### src/rtl/prio_arbiter_pkg.sv
// Shared types and helpers for prio_arbiter: FSM state encoding and a
// highest-set-bit search over a vector of up to MaxN bits.
package prio_arbiter_pkg;

   localparam int unsigned MaxN = 64;
   localparam int unsigned MaxW = 6;

   typedef enum logic {
      ST_IDLE = 1'b0,
      ST_BUSY = 1'b1
   } state_e;

   typedef struct packed {
      logic            found;
      logic [MaxW-1:0] idx;
   } pick_t;

   // Ascending scan, so the last hit (highest index) is the one returned.
   function automatic pick_t highest_set(logic [MaxN-1:0] vec);
      pick_t res;
      res = '0;
      for (int unsigned i = 0; i < MaxN; i++) begin
         if (vec[i]) begin
            res.found = 1'b1;
            res.idx   = MaxW'(i);
         end
      end
      return res;
   endfunction

endpackage

### src/rtl/prio_arbiter_if.sv
// Request/grant bundle between the requesters and prio_arbiter.
// master: requester side; slave: arbiter side.
interface prio_arbiter_if #(
   parameter int unsigned N = 8,
   parameter int unsigned W = $clog2(N)
) ();

   logic [N-1:0] req;
   logic         done;
   logic         gnt_valid;
   logic [W-1:0] gnt_idx;
   logic [N-1:0] gnt_onehot;

   modport master (
      output req,
      output done,
      input  gnt_valid,
      input  gnt_idx,
      input  gnt_onehot
   );

   modport slave (
      input  req,
      input  done,
      output gnt_valid,
      output gnt_idx,
      output gnt_onehot
   );

endinterface

### src/rtl/prio_pick.sv
// Combinational highest-set-bit finder over an N-bit vector (N <= MaxN).
module prio_pick
   import prio_arbiter_pkg::*;
#(
   parameter int unsigned N = 8,
   parameter int unsigned W = $clog2(N)
) (
   input  logic [N-1:0] vec_i,
   output logic         found_o,
   output logic [W-1:0] idx_o
);

   pick_t res;
   logic  unused_idx;

   assign res        = highest_set(MaxN'(vec_i));
   assign found_o    = res.found;
   assign idx_o      = res.idx[W-1:0];
   assign unused_idx = ^res.idx;

endmodule

### src/rtl/prio_arbiter.sv
// Registered N-way priority arbiter with sticky grant released by done.
// Define PRIO_ARBITER_RR_EN for round-robin search order; default is fixed MSB-first.
module prio_arbiter
   import prio_arbiter_pkg::*;
#(
   parameter int unsigned N = 8,
   parameter int unsigned W = $clog2(N)
) (
   input  logic         clk,
   input  logic         rst_n,
   prio_arbiter_if.slave bus
);

   state_e       state_q, state_d;
   logic         gnt_valid_q, gnt_valid_d;
   logic [W-1:0] gnt_idx_q, gnt_idx_d;
   logic [N-1:0] gnt_onehot_q, gnt_onehot_d;

   logic [N-1:0] masked_req;
   logic [N-1:0] pick_vec;
   logic         pick_found;
   logic [W-1:0] pick_raw;
   logic [W-1:0] pick_idx;

   // gnt_onehot_q is zero in IDLE, so this only masks the releasing owner.
   assign masked_req = bus.req & ~gnt_onehot_q;

`ifdef PRIO_ARBITER_RR_EN
   logic [W-1:0] ptr_q, ptr_d;

   // Rotate so bit N-1 of pick_vec is requester p-1 and bit 0 is p itself.
   always_comb begin
      pick_vec = '0;
      for (int unsigned j = 0; j < N; j++) begin
         pick_vec[j] = masked_req[(j + 32'(ptr_q)) % N];
      end
   end

   assign pick_idx = W'((32'(pick_raw) + 32'(ptr_q)) % N);
`else
   assign pick_vec = masked_req;
   assign pick_idx = pick_raw;
`endif

   prio_pick #(
      .N(N),
      .W(W)
   ) u_pick (
      .vec_i  (pick_vec),
      .found_o(pick_found),
      .idx_o  (pick_raw)
   );

   always_comb begin
      state_d      = state_q;
      gnt_valid_d  = gnt_valid_q;
      gnt_idx_d    = gnt_idx_q;
      gnt_onehot_d = gnt_onehot_q;
`ifdef PRIO_ARBITER_RR_EN
      ptr_d        = ptr_q;
`endif
      unique case (state_q)
         ST_IDLE: begin
            if (pick_found) begin
               state_d      = ST_BUSY;
               gnt_valid_d  = 1'b1;
               gnt_idx_d    = pick_idx;
               gnt_onehot_d = N'(1) << pick_idx;
`ifdef PRIO_ARBITER_RR_EN
               ptr_d        = pick_idx;
`endif
            end
         end
         ST_BUSY: begin
            if (bus.done) begin
               if (pick_found) begin
                  gnt_idx_d    = pick_idx;
                  gnt_onehot_d = N'(1) << pick_idx;
`ifdef PRIO_ARBITER_RR_EN
                  ptr_d        = pick_idx;
`endif
               end else begin
                  state_d      = ST_IDLE;
                  gnt_valid_d  = 1'b0;
                  gnt_idx_d    = '0;
                  gnt_onehot_d = '0;
               end
            end
         end
         default: state_d = ST_IDLE;
      endcase
   end

   always_ff @(posedge clk or negedge rst_n) begin
      if (!rst_n) begin
         state_q      <= ST_IDLE;
         gnt_valid_q  <= 1'b0;
         gnt_idx_q    <= '0;
         gnt_onehot_q <= '0;
`ifdef PRIO_ARBITER_RR_EN
         ptr_q        <= '0;
`endif
      end else begin
         state_q      <= state_d;
         gnt_valid_q  <= gnt_valid_d;
         gnt_idx_q    <= gnt_idx_d;
         gnt_onehot_q <= gnt_onehot_d;
`ifdef PRIO_ARBITER_RR_EN
         ptr_q        <= ptr_d;
`endif
      end
   end

   assign bus.gnt_valid  = gnt_valid_q;
   assign bus.gnt_idx    = gnt_idx_q;
   assign bus.gnt_onehot = gnt_onehot_q;

endmodule

### src/flat_wrapper.sv
// flat-port wrapper written by rule: the top's interface ports become plain ports
module prio_arbiter_flat import prio_arbiter_pkg::*;
#(
   parameter int unsigned N = 8,
   parameter int unsigned W = $clog2(N)
)
  (clk, rst_n, bus_req, bus_done, bus_gnt_valid, bus_gnt_idx, bus_gnt_onehot);
  prio_arbiter_if #(.N(N), .W(W)) bus_i ();
  input  logic clk;
  input  logic rst_n;
  input wire logic [$bits(bus_i.req)-1:0] bus_req;
  input wire logic [$bits(bus_i.done)-1:0] bus_done;
  output wire logic [$bits(bus_i.gnt_valid)-1:0] bus_gnt_valid;
  output wire logic [$bits(bus_i.gnt_idx)-1:0] bus_gnt_idx;
  output wire logic [$bits(bus_i.gnt_onehot)-1:0] bus_gnt_onehot;
  assign bus_i.req = bus_req;
  assign bus_i.done = bus_done;
  assign bus_gnt_valid = bus_i.gnt_valid;
  assign bus_gnt_idx = bus_i.gnt_idx;
  assign bus_gnt_onehot = bus_i.gnt_onehot;
  prio_arbiter #(.N(N), .W(W)) u_core (.clk(clk), .rst_n(rst_n), .bus(bus_i));
endmodule
### config.mk
export PLATFORM = ihp-sg13g2
export DESIGN_NAME = prio_arbiter_flat
export DESIGN_NICKNAME = d
export VERILOG_FILES = /design/src/rtl/prio_arbiter_pkg.sv /design/src/rtl/prio_arbiter_if.sv /design/src/rtl/prio_pick.sv /design/src/rtl/prio_arbiter.sv /design/src/flat_wrapper.sv
export SDC_FILE = /design/constraint.sdc
export NUM_CORES = 1
export LEC_CHECK = 0
export ABC_CLOCK_PERIOD_IN_PS = 1400
export BUFFER_PORTS_ARGS = -buffer_cell sg13g2_buf_2
export CAP_MARGIN = 20
export CORE_AREA = 22 22 85 88
export DETAILED_ROUTE_END_ITERATION = 8
export DIE_AREA = 0 0 107 110
export MAX_ROUTING_LAYER = Metal4
export PLACE_DENSITY = 0.58
export REMOVE_ABC_BUFFERS = 1
export SYNTH_ARGS = -nofsm -noshare
export SYNTH_HDL_FRONTEND = slang
export SYNTH_SLANG_ARGS = --single-unit
### constraint.sdc
create_clock -name clk -period 1.4 [get_ports clk]
set_input_delay 0.42 -clock clk [delete_from_list [all_inputs] [get_ports clk]]
set_output_delay 0.42 -clock clk [all_outputs]
set_load 0.02 [all_outputs]
==> results of run 1 <==
-- metrics by stage --
step	total power, mW	hold WS [ns]	setup TNS, ns	cells	util
floorplan	0.681	0.258	-0.827	63	-
global placement	0.755	0.278	0	93	0.367
detailed placement	0.756	0.285	0	93	0.367
CTS	0.871	0.307	0	97	0.375
global route	0.896	0.319	0	97	0.375
finish	0.861	0.302	0	97	0.375
-- worst paths after layout --
kind,endpoint,depth (start not counted),from
setup / recovery,u_core.bus.gnt_onehot[7]$_DFFE_PN0P_,7,bus_req[5]
hold / removal,u_core.bus.gnt_valid$_DFFE_PN0P_,1,u_core.state_q$_DFF_PN0_
setup reg to reg,u_core.bus.gnt_onehot[7]$_DFFE_PN0P_,6,u_core.bus.gnt_onehot[5]$_DFFE_PN0P_
hold reg to reg,u_core.bus.gnt_valid$_DFFE_PN0P_,1,u_core.state_q$_DFF_PN0_
max in group asynchronous,u_core.bus.gnt_onehot[0]$_DFFE_PN0P_,2,rst_n
min in group asynchronous,u_core.bus.gnt_onehot[6]$_DFFE_PN0P_,1,rst_n
-- per-layer routing --
layer,global-route usage,routed length [um],share of wire,vias to the layer above
Metal1,-,-,-,301
Metal2,0.0764,1300,0.57,231
Metal3,0.0411,960,0.42,6
Metal4,0,20,0.0088,0
Metal5,-,0,0,-
-- layout by cell type (no fill, tap or decap) --
master     n
buf_2     28
dfrbpq_1  13
mux2_1    10
nand2b_1   6
nor2_1     5
nor2b_1    5
buf_1      5
a21o_1     4
inv_1      3
nand2b_2   3
nor3_1     3
a21oi_1    2
a22oi_1    2
nand4_1    1
nor4_2     1
nand2_1    1
nand3_1    1
a21oi_2    1
and2_1     1
o21ai_1    1
nor4_1     1
-- power groups by stage --
stage	clock network [mW]	registers, mW	logic, mW
after floorplan	0	0.597	0.0836
after global placement	0	0.574	0.181
after detailed placement	0	0.574	0.181
after CTS	0.125	0.564	0.181
after global routing	0.136	0.566	0.194
final	0.119	0.564	0.177
-- state kept, by name, summed over array words and instances (netlist names) --
name,cells
u_core.bus.gnt_valid,1
u_core.state_q,1
u_core.bus.gnt_onehot,8
u_core.bus.gnt_idx,3
-- logic make-up after synthesis --
kind of cell    after synthesis
compound gates               10
buf+inv                       3
simple gates                 28
flops                        13
mux                          10
-- final cells by class --
cell class,count,share of cell area
Clock buffer,3,0.0180
Clock inverter,1,0.00359
Inverter,2,0.00719
Multi-Input combinational cell,48,0.377
Sequential cell,13,0.420
Timing Repair Buffer,30,0.174
==> impl_metrics.py, run 1 <==
metrics = {
    "status": {
        "outcome": "complete, no violations",
    },
    "cells_and_area": {
        "multi_input_area_sq_um": 572,
        "area_growth_pct": 21.9,
        "seqCellArea_sq_um": 637,
        "fin_nets": 109,
        "design_area_sq_um": 1520,
        "fillers": 264,
        "antenna_cells": 0,
        "drive_gt1_frac": 0.340,
    },
    "global_routing": {
        "grt_pass1_vias": 558,
        "track_usage": 0.0393,
        "antenna_found_initial": 0,
        "grt_pass1_wl_um": 3540,
        "grt_max_degree": 9,
        "grt-ovfl-total": 0,
    },
    "power_and_ir_drop": {
        "p_leak_nw": 164,
        "p_clk_frac": 0.139,
        "intPower_mw": 0.680,
        "peakVddDrop_mv": 1.15,
        "pwr_density_cell_nw_per_um2": 568,
        "combPwrFrac": 0.206,
        "swShare": 0.210,
        "p_sw_mw": 0.181,
        "seq_power_share": 0.655,
    },
    "die": {
        "coreArea_sq_um": 4040,
        "die_area_sq_um": 11800,
        "die_h_um": 110,
        "start_util": 0.308,
        "taps": 0,
        "die_x_um": 107,
        "ios": 23,
        "row_count": 17,
    },
    "timing": {
        "finalHoldViolCount": 0,
        "finalMaxSlewViolations": 0,
        "period_needed_ns": 1.21,
        "drv_fanout": 0,
        "setup_viol_count_final": 0,
        "fmax_mhz": 828,
        "relSlewSlack": 0.939,
        "final.setup.worst_slack_ns": 0.192,
        "skew_ns": 0.000572,
        "worst_pin_slew_ns": 0.154,
        "period_share": 0.863,
        "grt_setup_unrepaired": "no",
    },
    "routing": {
        "drc_errors": 0,
        "vias_per_cell": 5.55,
        "vias": 538,
        "first_iter_violations": 22,
        "wl_um": 2280,
        "firstDrtPassIters": 3,
        "drtAntennaViolNets": 0,
        "wire_per_inst_um": 23.5,
    },
    "setup_path": {
        "cp.arrival_ns": 1.27,
        "path_max_fanout": 5,
        "slowest_stage": "nor4_2",
        "end_kind": "register",
        "rrSetupSlack_ns": 0.19,
        "cp_cell_sequence": "buf_2 -> nand2b_2 -> nand4_1 -> nor4_2 -> a21oi_2 -> buf_2 -> mux2_1",
        "crit_path_max_incr_delay_ns": 0.21,
        "startpoint_type": "input port",
        "cp_num_buf_inv": 2,
        "required_ns": 1.46,
        "cp_common_cell": "buf_2",
        "crit_type": "in -> reg",
        "cp_top_family": "simple AND/OR/NAND/NOR gates",
    },
    "synth": {
        "yosysSeqAreaShare": 0.512,
        "muxShareOfSynthArea": 0.146,
        "synth_compound_area_frac": 0.0919,
        "synth.distinct_cells": 20,
        "synth_top_area_cell": "dfrbpq_1",
        "synth_xor_area_frac": 0,
        "synth_comb_area_leader": "simple AND/OR/NAND/NOR gates",
        "yosys_warnings": 1,
        "synth-seq-cells": 13,
        "synthTopCellsByArea": "dfrbpq_1 51%, mux2_1 15%, nand2b_1 4.4%",
        "synth_area_sq_um": 1240,
        "synth_top_area_share": 0.512,
        "synthSimpleGateAreaFrac": 0.222,
        "yosysMostFrequentCell": "dfrbpq_1",
        "ys.flop_type": "dfrbpq_1",
        "synth_common_cells": "13 x dfrbpq_1, 10 x mux2_1, 6 x nand2b_1",
        "syn-instance-count": 64,
        "syn_area_per_cell_sq_um": 19.4,
    },
    "hold_path": {
        "hold_path_class": "reg -> reg",
    },
    "clock_network": {
        "h-tree-depth": 1,
        "clkLatencyLatePin_ns": 0.17,
        "cts.root.buffer_cell": "buf_2",
        "numCtsBuffers": 3,
        "post-cts-setup-buffers": 0,
        "cts.sinks": 13,
        "hold_buffers": 0,
        "cts_tree": "built",
        "ctsResizeCount": 0,
        "cts.path.max_buffers": 2,
        "clk_pin_slew_ns": 0.07,
    },
    "placed_design": {
        "placed_area_sq_um": 1480,
        "port_buffers": 22,
        "dp_worst_setup_slack_ns": 0.000309,
        "hpwl_um": 1930,
        "gp_congestion": 0.555,
    },
    "run": {
        "maxCapViolations": 0,
    },
}
Note: power is estimated with default switching activity, not from simulation.
==> inputs of run 2 (changes only) <==
--- a/config.mk
+++ b/config.mk
@@ -11,7 +11,6 @@
 export CORE_AREA = 22 22 85 88
 export DETAILED_ROUTE_END_ITERATION = 8
 export DIE_AREA = 0 0 107 110
-export MAX_ROUTING_LAYER = Metal4
 export PLACE_DENSITY = 0.58
 export REMOVE_ABC_BUFFERS = 1
 export SYNTH_ARGS = -nofsm -noshare
==> impl_metrics.py, run 2 (synthesized netlist as in run 1, its figures left out) <==
metrics = {
    "status": {
        "outcome": "complete, no violations",
    },
    "cells_and_area": {
        "largest_reg_flops": 8,
        "fin_util": 0.375,
        "area_growth_pct": 21.9,
        "antenna_cells": 0,
        "instances_no_fill": 97,
        "final_cell_mix": "28 x buf_2, 13 x dfrbpq_1, 10 x mux2_1",
        "final_common_cell": "buf_2",
        "drive_gt1_frac": 0.340,
        "fin_nets": 109,
        "fillers": 264,
    },
    "global_routing": {
        "grt-ovfl-total": 0,
        "antenna_found_initial": 0,
        "grt_max_degree": 9,
        "grt_pass1_vias": 557,
        "grt_pass1_wl_um": 3510,
        "track_usage": 0.0282,
    },
    "placed_design": {
        "dp_worst_setup_slack_ns": 0.000309,
        "placed_cells": 93,
        "port_buffers": 22,
        "hpwl_um": 1930,
        "gp_congestion": 0.455,
    },
    "die": {
        "taps": 0,
        "start_util": 0.308,
        "coreArea_sq_um": 4040,
        "die_x_um": 107,
        "ios": 23,
        "die_h_um": 110,
        "die_area_sq_um": 11800,
        "row_count": 17,
    },
    "timing": {
        "final.setup.tns_ns": 0,
        "period_share": 0.863,
        "worst_pin_slew_ns": 0.154,
        "finalHoldViolCount": 0,
        "finalMaxSlewViolations": 0,
        "setup_viol_count_final": 0,
        "relSlewSlack": 0.939,
        "fmax_mhz": 827,
        "skew_ns": 0.000924,
        "period_needed_ns": 1.21,
        "final.setup.worst_slack_ns": 0.191,
        "grt_setup_unrepaired": "no",
        "drv_fanout": 0,
    },
    "routing": {
        "drc_errors": 0,
        "firstDrtPassIters": 4,
        "wl_um": 2290,
        "vias_per_cell": 5.58,
        "wire_per_inst_um": 23.6,
        "drtAntennaViolNets": 0,
        "first_iter_violations": 19,
        "vias": 541,
    },
    "setup_path": {
        "slowest_stage": "nor4_2",
        "required_ns": 1.46,
        "cp_common_cell": "buf_2",
        "cp_top_family": "simple AND/OR/NAND/NOR gates",
        "end_kind": "register",
        "crit_path_max_incr_delay_ns": 0.21,
        "crit_type": "in -> reg",
        "path_max_fanout": 5,
        "cp_num_buf_inv": 2,
        "cp.arrival_ns": 1.27,
        "cp_cell_sequence": "buf_2 -> nand2b_2 -> nand4_1 -> nor4_2 -> a21oi_2 -> buf_2 -> mux2_1",
        "startpoint_type": "input port",
    },
    "clock_network": {
        "ctsResizeCount": 0,
        "numCtsBuffers": 3,
        "cts.root.buffer_cell": "buf_2",
        "post-cts-setup-buffers": 0,
        "h-tree-depth": 1,
        "clk_pin_slew_ns": 0.07,
        "cts.path.max_buffers": 2,
        "clkLatencyLatePin_ns": 0.17,
        "hold_buffers": 0,
        "cts_tree": "built",
        "cts.sinks": 13,
    },
    "power_and_ir_drop": {
        "finalPower_mw": 0.861,
        "pwr_density_cell_nw_per_um2": 568,
        "p_leak_nw": 164,
        "peakVddDrop_mv": 1.16,
    },
    "run": {
        "maxCapViolations": 0,
    },
    "hold_path": {
        "hold_path_class": "reg -> reg",
    },
}
-- run 2: report_power, final --
group	switching, mW	internal [mW]
Combinational	0.0897	0.0882
Clock	0.0741	0.0453
Sequential	0.0175	0.546
-- run 2: layout make-up --
class	count	area, sq um	share of cell area
clock buffers	3	27.2	0.0180
flip-flops and latches	13	637	0.420
clock inverters	1	5.44	0.00359
multi-input cells	48	572	0.377
inverters	2	10.9	0.00719
repair buffers	30	263	0.174
-- run 2: path summary, 6_finish.rpt --
path	start	to	slack, ns	cells past startpoint
max	bus_req[5]	u_core.bus.gnt_onehot[7]$_DFFE_PN0P_	0.19	7
min	u_core.state_q$_DFF_PN0_	u_core.bus.gnt_valid$_DFFE_PN0P_	0.31	1
max reg2reg	u_core.bus.gnt_onehot[5]$_DFFE_PN0P_	u_core.bus.gnt_onehot[7]$_DFFE_PN0P_	0.19	6
min reg2reg	u_core.state_q$_DFF_PN0_	u_core.bus.gnt_valid$_DFFE_PN0P_	0.31	1
max in group asynchronous	rst_n	u_core.bus.gnt_onehot[0]$_DFFE_PN0P_	0.73	2
min in group asynchronous	rst_n	u_core.bus.gnt_onehot[6]$_DFFE_PN0P_	0.47	1
-- run 2: metal layers --
layer / track usage / wire length, um / vias up
Metal5: 0 / 0 / -
Metal3: 0.0414 / 963 / 6
Metal4: 0 / 20 / 0
Metal1: - / - / 302
Metal2: 0.0752 / 1300 / 233
-- run 2: through the flow --
stage	hold slack [ns]	cell area [sq um]
2_1_floorplan	0.258	1220
3_3_place_gp	0.278	1480
3_5_place_dp	0.285	1480
4_1_cts	0.307	1520
5_1_grt	0.319	1520
6_report	0.307	1520
==> inputs of run 3 (changes only) <==
--- a/config.mk
+++ b/config.mk
@@ -12,6 +12,7 @@
 export DETAILED_ROUTE_END_ITERATION = 8
 export DIE_AREA = 0 0 107 110
 export PLACE_DENSITY = 0.58
+export RECOVER_POWER = 100
 export REMOVE_ABC_BUFFERS = 1
 export SYNTH_ARGS = -nofsm -noshare
 export SYNTH_HDL_FRONTEND = slang
==> impl_metrics.py, run 3 (synthesized netlist as in run 1, its figures left out) <==
metrics = {
    "status": {
        "outcome": "complete, no violations",
    },
    "global_routing": {
        "grt-ovfl-total": 0,
        "grt_pass1_wl_um": 3510,
        "track_usage": 0.0282,
        "grt_pass1_vias": 557,
        "grt_max_degree": 9,
        "antenna_found_initial": 0,
    },
    "timing": {
        "period_needed_ns": 1.28,
        "finalHoldViolCount": 0,
        "setup_viol_count_final": 0,
        "period_share": 0.911,
        "skew_ns": 0.000675,
        "fmax_mhz": 784,
        "final.setup.tns_ns": 0,
        "hold_ws_ns": 0.302,
        "finalMaxSlewViolations": 0,
        "drv_fanout": 0,
        "worst_pin_slew_ns": 0.213,
        "relSlewSlack": 0.915,
        "grt_setup_unrepaired": "no",
    },
    "hold_path": {
        "min_from": "u_core.state_q$_DFF_PN0_",
        "hold_end": "u_core.bus.gnt_valid$_DFFE_PN0P_",
        "hold_depth": 1,
        "hold_path_class": "reg -> reg",
    },
    "die": {
        "ios": 23,
        "row_count": 17,
        "coreArea_sq_um": 4040,
        "die_x_um": 107,
        "start_util": 0.308,
        "die_area_sq_um": 11800,
        "taps": 0,
        "die_h_um": 110,
    },
    "clock_network": {
        "h-tree-depth": 1,
        "cts.root.buffer_cell": "buf_2",
        "hold_buffers": 0,
        "clkLatencyLatePin_ns": 0.17,
        "cts_tree": "built",
        "ctsResizeCount": 0,
        "numCtsBuffers": 3,
        "cts.sinks": 13,
        "clk_pin_slew_ns": 0.07,
        "post-cts-setup-buffers": 0,
        "cts.path.max_buffers": 2,
    },
    "setup_path": {
        "r2r-start": "u_core.bus.gnt_onehot[5]$_DFFE_PN0P_",
        "required_ns": 1.46,
        "end_kind": "register",
        "cp_num_buf_inv": 2,
        "path_max_fanout": 5,
        "rrSetupSlack_ns": 0.16,
        "crit_path_max_incr_delay_ns": 0.21,
        "cp_cell_sequence": "buf_2 -> nand2b_1 -> nand4_1 -> nor4_2 -> a21oi_2 -> buf_1 -> mux2_1",
        "worstRegToRegCells": 6,
        "setup.worst_path.start": "bus_req[5]",
        "crit_type": "in -> reg",
        "r2r_end": "u_core.bus.gnt_onehot[7]$_DFFE_PN0P_",
        "cp.arrival_ns": 1.33,
        "cp_top_family": "simple AND/OR/NAND/NOR gates",
        "startpoint_type": "input port",
        "slowest_stage": "nor4_2",
    },
    "routing": {
        "wl_um": 2270,
        "wl_metal2_um": 1290,
        "firstDrtPassIters": 2,
        "vias_per_cell": 5.58,
        "dr_wl_metal3_um": 953,
        "drc_errors": 0,
        "vias": 541,
        "first_iter_violations": 10,
        "wl_metal4_um": 18,
        "maxUsedRoutingLayer": "Metal4",
        "wire_per_inst_um": 23.4,
        "drtAntennaViolNets": 0,
    },
    "cells_and_area": {
        "area_growth_pct": 19.1,
        "seqCellArea_sq_um": 637,
        "drive_gt1_frac": 0.165,
        "instances_no_fill": 97,
        "final_common_cell": "buf_1",
        "largest_reg_flops": 8,
        "multi_input_area_sq_um": 566,
        "design_area_sq_um": 1480,
        "fillers": 276,
        "final_cell_mix": "21 x buf_1, 13 x dfrbpq_1, 12 x buf_2",
        "fin_nets": 109,
        "antenna_cells": 0,
    },
    "placed_design": {
        "placed_cells": 93,
        "port_buffers": 22,
        "gp_congestion": 0.455,
        "placed_area_sq_um": 1480,
        "hpwl_um": 1930,
    },
    "power_and_ir_drop": {
        "pwr_density_cell_nw_per_um2": 573,
        "peakVddDrop_mv": 1.17,
        "p_leak_nw": 163,
        "finalPower_mw": 0.849,
    },
    "run": {
        "maxCapViolations": 0,
    },
}
[run 3: cell types whose count changed in the layout (fill, tap and decap cells not counted)]
cell      before  now
buf_1          5   21
nand2b_1       6    7
nand2b_2       3    2
buf_2         28   12
[run 3: report_power, final]
group,total [mW],internal [mW],switching (mW)
registers,0.563,0.546,0.0170
logic,0.166,0.0768,0.0889
clock network,0.120,0.0453,0.0745
[run 3: through the flow]
| stage | setup slack [ns] | utilization |
|---|---|---|
| final | 0.124 | 0.366 |
| after global routing | 0.0535 | 0.366 |
| after CTS | 0.191 | 0.375 |
| after detailed placement | 0.000309 | 0.367 |
| after global placement | 0.0378 | 0.367 |
| after floorplan | -0.0835 | - |
[run 3: final cells by class]
class,instances,share of cell area
flip-flops and latches,13,0.430
clock buffers,3,0.0184
multi-input cells,48,0.382
inverters,2,0.00735
repair buffers,30,0.158
clock inverters,1,0.00368
[run 3: worst register-to-register path: cells and delay by family (launching register included)]
family | cells | stage delay, ns
simple gates | 3 | 0.50
flops | 1 | 0.23
mux | 1 | 0.16
buf+inv | 1 | 0.14
compound gates | 1 | 0.10
[run 3: worst max-delay path by stage]
stage                                                      end  slack, ns  cells past startpoint
after floorplan           u_core.bus.gnt_onehot[0]$_DFFE_PN0P_      -0.08                      5
after global placement    u_core.bus.gnt_onehot[7]$_DFFE_PN0P_       0.04                      7
after detailed placement  u_core.bus.gnt_onehot[7]$_DFFE_PN0P_     0.0003                      7
after CTS                 u_core.bus.gnt_onehot[7]$_DFFE_PN0P_       0.19                      6
after global routing      u_core.bus.gnt_onehot[7]$_DFFE_PN0P_       0.05                      6
final                     u_core.bus.gnt_onehot[7]$_DFFE_PN0P_       0.12                      7
[run 3: per-layer routing]
layer,track usage,vias to the layer above
Metal3,0.0414,6
Metal4,0,0
Metal2,0.0752,234
Metal1,-,301
Metal5,0,-
